[src/rtl/counter_pkg.sv]
// Shared constants for the loadable down counter and its decrementer datapath.
package counter_pkg;
  localparam int CNT_WIDTH = 4;
  localparam int CNT_MAX   = (1 << CNT_WIDTH) - 1;
  localparam int CNT_ZERO  = 0;
endpackage

[src/rtl/and_gate.sv]
// Two-input AND primitive for the gate-level arithmetic chains.
module and_gate (
  input  logic a,
  input  logic b,
  output logic y
);
  assign y = a & b;
endmodule

[src/rtl/decrementer_4bit.sv]
// Ripple half-subtractor chain with a fixed borrow-in of 1: s = a - 1.
// b[i] is the borrow out of bit i, i.e. high iff a[i:0] is all zeros.
module decrementer_4bit
  import counter_pkg::*;
#(
  parameter int WIDTH = CNT_WIDTH
) (
  input  logic [WIDTH-1:0] a,
  output logic [WIDTH-1:0] s,
  output logic [WIDTH-1:0] b
);
  logic [WIDTH-1:0] a_n;

  genvar i;
  generate
    for (i = 0; i < WIDTH; i++) begin : g_bit
      inv_gate u_inv (.a(a[i]), .y(a_n[i]));
      if (i == 0) begin : g_lsb
        // Borrow-in is 1, so both difference and borrow reduce to ~a[0].
        assign s[0] = a_n[0];
        assign b[0] = a_n[0];
      end else begin : g_upper
        xor_gate u_xor (.a(a[i]),   .b(b[i-1]), .y(s[i]));
        and_gate u_and (.a(a_n[i]), .b(b[i-1]), .y(b[i]));
      end
    end
  endgenerate
endmodule

[src/rtl/inv_gate.sv]
// Single-bit inverter primitive for the gate-level arithmetic chains.
module inv_gate (
  input  logic a,
  output logic y
);
  assign y = ~a;
endmodule

[src/rtl/xor_gate.sv]
// Two-input XOR primitive for the gate-level arithmetic chains.
module xor_gate (
  input  logic a,
  input  logic b,
  output logic y
);
  assign y = a ^ b;
endmodule

[src/rtl/down_counter_4bit.sv]
// Loadable down counter with borrow cascade and registered underflow pulse.
// Define DOWN_COUNTER_SATURATE_EN to hold at zero instead of wrapping (bout tied low).
module down_counter_4bit
  import counter_pkg::*;
#(
  parameter int               WIDTH   = CNT_WIDTH,
  parameter logic [WIDTH-1:0] RST_VAL = '0
) (
  input  logic             clk,
  input  logic             rst_n,
  input  logic             en,
  input  logic             ld,
  input  logic [WIDTH-1:0] d,
  output logic [WIDTH-1:0] q,
  output logic [WIDTH-1:0] b,
  output logic             bout,
  output logic             zero,
  output logic             uf
);
  logic [WIDTH-1:0] q_q, q_d;
  logic             uf_q, uf_d;
  logic [WIDTH-1:0] dec_s;
  logic [WIDTH-1:0] dec_b;

  decrementer_4bit #(.WIDTH(WIDTH)) u_dec (
    .a (q_q),
    .s (dec_s),
    .b (dec_b)
  );

  // Borrow out of the top bit is exactly "q is zero", so it doubles as the underflow condition.
  always_comb begin
    q_d  = q_q;
    uf_d = 1'b0;
    if (ld) begin
      q_d = d;
    end else if (en) begin
      uf_d = dec_b[WIDTH-1];
`ifdef DOWN_COUNTER_SATURATE_EN
      q_d  = dec_b[WIDTH-1] ? q_q : dec_s;
`else
      q_d  = dec_s;
`endif
    end
  end

  always_ff @(posedge clk) begin
    if (!rst_n) begin
      q_q  <= RST_VAL;
      uf_q <= 1'b0;
    end else begin
      q_q  <= q_d;
      uf_q <= uf_d;
    end
  end

  assign q    = q_q;
  assign uf   = uf_q;
  assign b    = dec_b;
  assign zero = (q_q == WIDTH'(CNT_ZERO));
`ifdef DOWN_COUNTER_SATURATE_EN
  assign bout = 1'b0;
`else
  assign bout = en & dec_b[WIDTH-1];
`endif
endmodule
[config.mk]
export PLATFORM = asap7
export DESIGN_NAME = down_counter_4bit
export DESIGN_NICKNAME = d
export VERILOG_FILES = /design/src/rtl/counter_pkg.sv /design/src/rtl/and_gate.sv /design/src/rtl/decrementer_4bit.sv /design/src/rtl/inv_gate.sv /design/src/rtl/xor_gate.sv /design/src/rtl/down_counter_4bit.sv
export SDC_FILE = /design/constraint.sdc
export NUM_CORES = 1
export LEC_CHECK = 0
export ABC_AREA = 1
export BUFFER_PORTS_ARGS = -buffer_cell BUFx2_ASAP7_75t_R
export CORE_AREA = 2 2 6.1 6.3
export CORNER = WC
export DETAILED_ROUTE_END_ITERATION = 8
export DIE_AREA = 0 0 8.1 8.3
export HOLD_SLACK_MARGIN = 10.0
export PLACE_DENSITY = 0.62
export SETUP_SLACK_MARGIN = 2.0
export SLEW_MARGIN = 20
export SYNTH_ARGS = -nofsm -noshare
export SYNTH_HDL_FRONTEND = slang
export SYNTH_SLANG_ARGS = --single-unit
[constraint.sdc]
# times in ps, capacitances in fF
create_clock -name clk -period 290 [get_ports clk]
set_input_delay 58 -clock clk [delete_from_list [all_inputs] [get_ports clk]]
set_output_delay 58 -clock clk [all_outputs]
set_load 0.5 [all_outputs]
==> flow_metrics.env <==
export IMPL_synth_nets=52
export IMPL_avgSynthCellArea_um2=0.126
export IMPL_yosysWarnings=1
export IMPL_violations="setup timing"
export IMPL_yosys_area_share_simple_pct=27.6
export IMPL_outcome="finished with violations"
export IMPL_syn_to_final_growth_pct=58.3
export IMPL_path_max_fanout=3
export IMPL_cp_arrival_ps=263
export IMPL_synth_cell_types=17
export IMPL_die_h_um=8.30
export IMPL_ir_worst_vdd_mv=1.64
export IMPL_synthCells=44
export IMPL_tightestPinTransition_ps=72.9
export IMPL_multi_input_area_um2=3.11
export IMPL_seq_area_um2=1.46
export IMPL_critPathKind="reg -> out"
export IMPL_final_common_cell="BUFx2"
export IMPL_grt_pass1_vias=443
export IMPL_dieArea_um2=67.2
export IMPL_reg2regPathDepth=6
export IMPL_vias=438
export IMPL_max_freq_mhz=3120
export IMPL_wl_per_cell_um=1.33
export IMPL_cp_required_ps=232
export IMPL_cts_buffers=3
export IMPL_max_stage_delay_ps=91
export IMPL_p_leak_nw=107
export IMPL_fin_ws_ps=-30.9
export IMPL_cts_sinks=5
export IMPL_rsz0062_at_grt="true"
export IMPL_antennaDiodeCount=0
export IMPL_rr_endpoint="q[3]"
export IMPL_hp_start="d[1]"
export IMPL_dr_first_iter_drc_count=4
export IMPL_maxCapViolCount=0
export IMPL_num_rows=15
export IMPL_slew_viol_final=0
export IMPL_r2r_setup_slack_ps=7
export IMPL_clk_pin_slew_ps=18
export IMPL_worstSkewPairLatency_ps=52
export IMPL_grt_overflow=0
export IMPL_synth_seq_cells=5
export IMPL_end_kind="primary output"
export IMPL_cp_buffers_inverters=1
export IMPL_min_path_cells=3
export IMPL_crit_family="simple AND/OR/NAND/NOR gates"
export IMPL_worstSetupStartpoint="q[1]"
export IMPL_drive_gt1_share_pct=69.0
export IMPL_fin_crit_ps=321
export IMPL_fin_skew_ps=1.97
export IMPL_synth_fa_ha_area_share_pct=0
export IMPL_synth_compound_area_share_pct=27.3
export IMPL_place_gp_congestion=0.491
export IMPL_power_density_nw_per_um2=6720
export IMPL_fin_crit_sh_pct=111
export IMPL_cp_cell_sequence="NAND2x2 -> NOR2x2 -> AND3x2 -> BUFx3"
export IMPL_final_nets=80
export IMPL_cts_tree="done"
export IMPL_port_buffers=18
export IMPL_fin_total_pwr_mw=0.0591
export IMPL_ant_nets=0
export IMPL_initial_core_util_pct=34.3
export IMPL_hold_slack_ps=41.8
export IMPL_slowest_stage="DFFHQNx1"
export IMPL_drcViolationCount=0
export IMPL_htree_levels=1
export IMPL_drtPass1Iterations=2
export IMPL_die_x_um=8.10
export IMPL_fillers=93
export IMPL_ios=19
export IMPL_layout_common_cells="BUFx2, BUFx3, AOI21x1, DFFHQNx1, AOI22x1"
export IMPL_hold_violations=0
export IMPL_slew_limit_headroom_pct=77.2
export IMPL_grt_usage_pct=2.69
export IMPL_root_buffer="BUFx2"
export IMPL_hp_class="in -> reg"
export IMPL_viasPerCell=4.34
export IMPL_grt_max_degree=7
export IMPL_synth_comb_area_leader="simple AND/OR/NAND/NOR gates"
export IMPL_netlist_area_um2=5.56
export IMPL_crit_path_start_kind="flop"
export IMPL_hpwl_um=107
export IMPL_ys_seq_area_share_pct=26.2
export IMPL_totalWireLength_um=134
export IMPL_synth_xor_area_share_pct=0
export IMPL_r2r_start="q[0]"
export IMPL_hold_end="q[1]"
export IMPL_grt_pass1_wl_um=214
export IMPL_setup_viol=6
export IMPL_coreArea_um2=16.2
export IMPL_clk_path_buf_depth=2
## cells in the mapped netlist
library cell | count | area [µm²]
NOR3x2 | 1 | 0.292
AND2x2 | 2 | 0.175
OAI21x1 | 3 | 0.350
NAND2x2 | 1 | 0.146
AND3x2 | 1 | 0.102
DFFHQNx1 | 5 | 1.46
INVx3 | 1 | 0.0729
AOI22x1 | 4 | 0.583
AND3x4 | 1 | 0.204
NAND2x1 | 1 | 0.0875
INVx1 | 5 | 0.219
NOR2x1 | 1 | 0.0875
AOI21x1 | 5 | 0.583
NOR2x2 | 3 | 0.437
BUFx2 | 8 | 0.583
BUFx4f | 1 | 0.117
INVx2 | 1 | 0.0583
## cell families after synthesis
logic type      Yosys count
compound gates           12
buf+inv                  16
flops                     5
simple gates             11
## area by class of cell
class                      instances  share of cell area (%)
multi-input combinational         23                    35.3
timing repair buffer              32                    30.3
clock buffer                       4                    3.32
inverter                           7                    4.48
tap                               30                    9.95
sequential                         5                    16.6
## flip-flops by register name, indices dropped and copies added, names as in the netlist
register  flops
q             4
uf            1
## per-layer routing
metal	share of wire, %	GRT usage (%)	vias up	routed length [µm]
M1	-	-	187	-
M2	40	5.48	213	53
M3	34	3.81	26	46
M4	13	1.74	12	17
M5	13	2.55	0	17
M6	0	0	0	0
M7	0	0	-	0
## worst max path at each step
stage            to  slack (ps)  cells after the start
2_1_floorplan  b[3]          11                      3
3_3_place_gp   bout          19                      4
3_5_place_dp   bout          18                      4
4_1_cts        bout         -33                      4
5_1_grt        bout         -42                      4
6_report       bout         -31                      4
## stage by stage
step / setup TNS [ps] / instances / util (%) / setup slack, ps / cell area (µm²)
after floorplan: 0 / 44 / - / 10.6 / 5.55
after global placement: 0 / 85 / 44.4 / 19.2 / 7.19
after detailed placement: 0 / 85 / 44.4 / 18.0 / 7.19
after CTS: -116 / 97 / 52.3 / -32.8 / 8.47
after global routing: -165 / 101 / 54.3 / -42.0 / 8.79
final: -104 / 101 / 54.3 / -30.9 / 8.79
## tightest hold or removal path, delay by kind of cell
| family | cells | cell delay [ps] |
|---|---|---|
| AO/OA/AOI/OAI | 2 | 29 |
| buffers and inverters | 1 | 25 |
## power by group
group / internal, mW / switching [mW]
combinational: 0.0129 / 0.0106
sequential: 0.0175 / 0.000921
clock: 0.0107 / 0.00631
## what timing repair did
action,CTS,global route
resized for setup,15,2
hold buffers,0,0
setup endpoints to repair,7,8
setup buffers,8,4
pin swaps,2,2
Power figures use the tool's default switching activity.
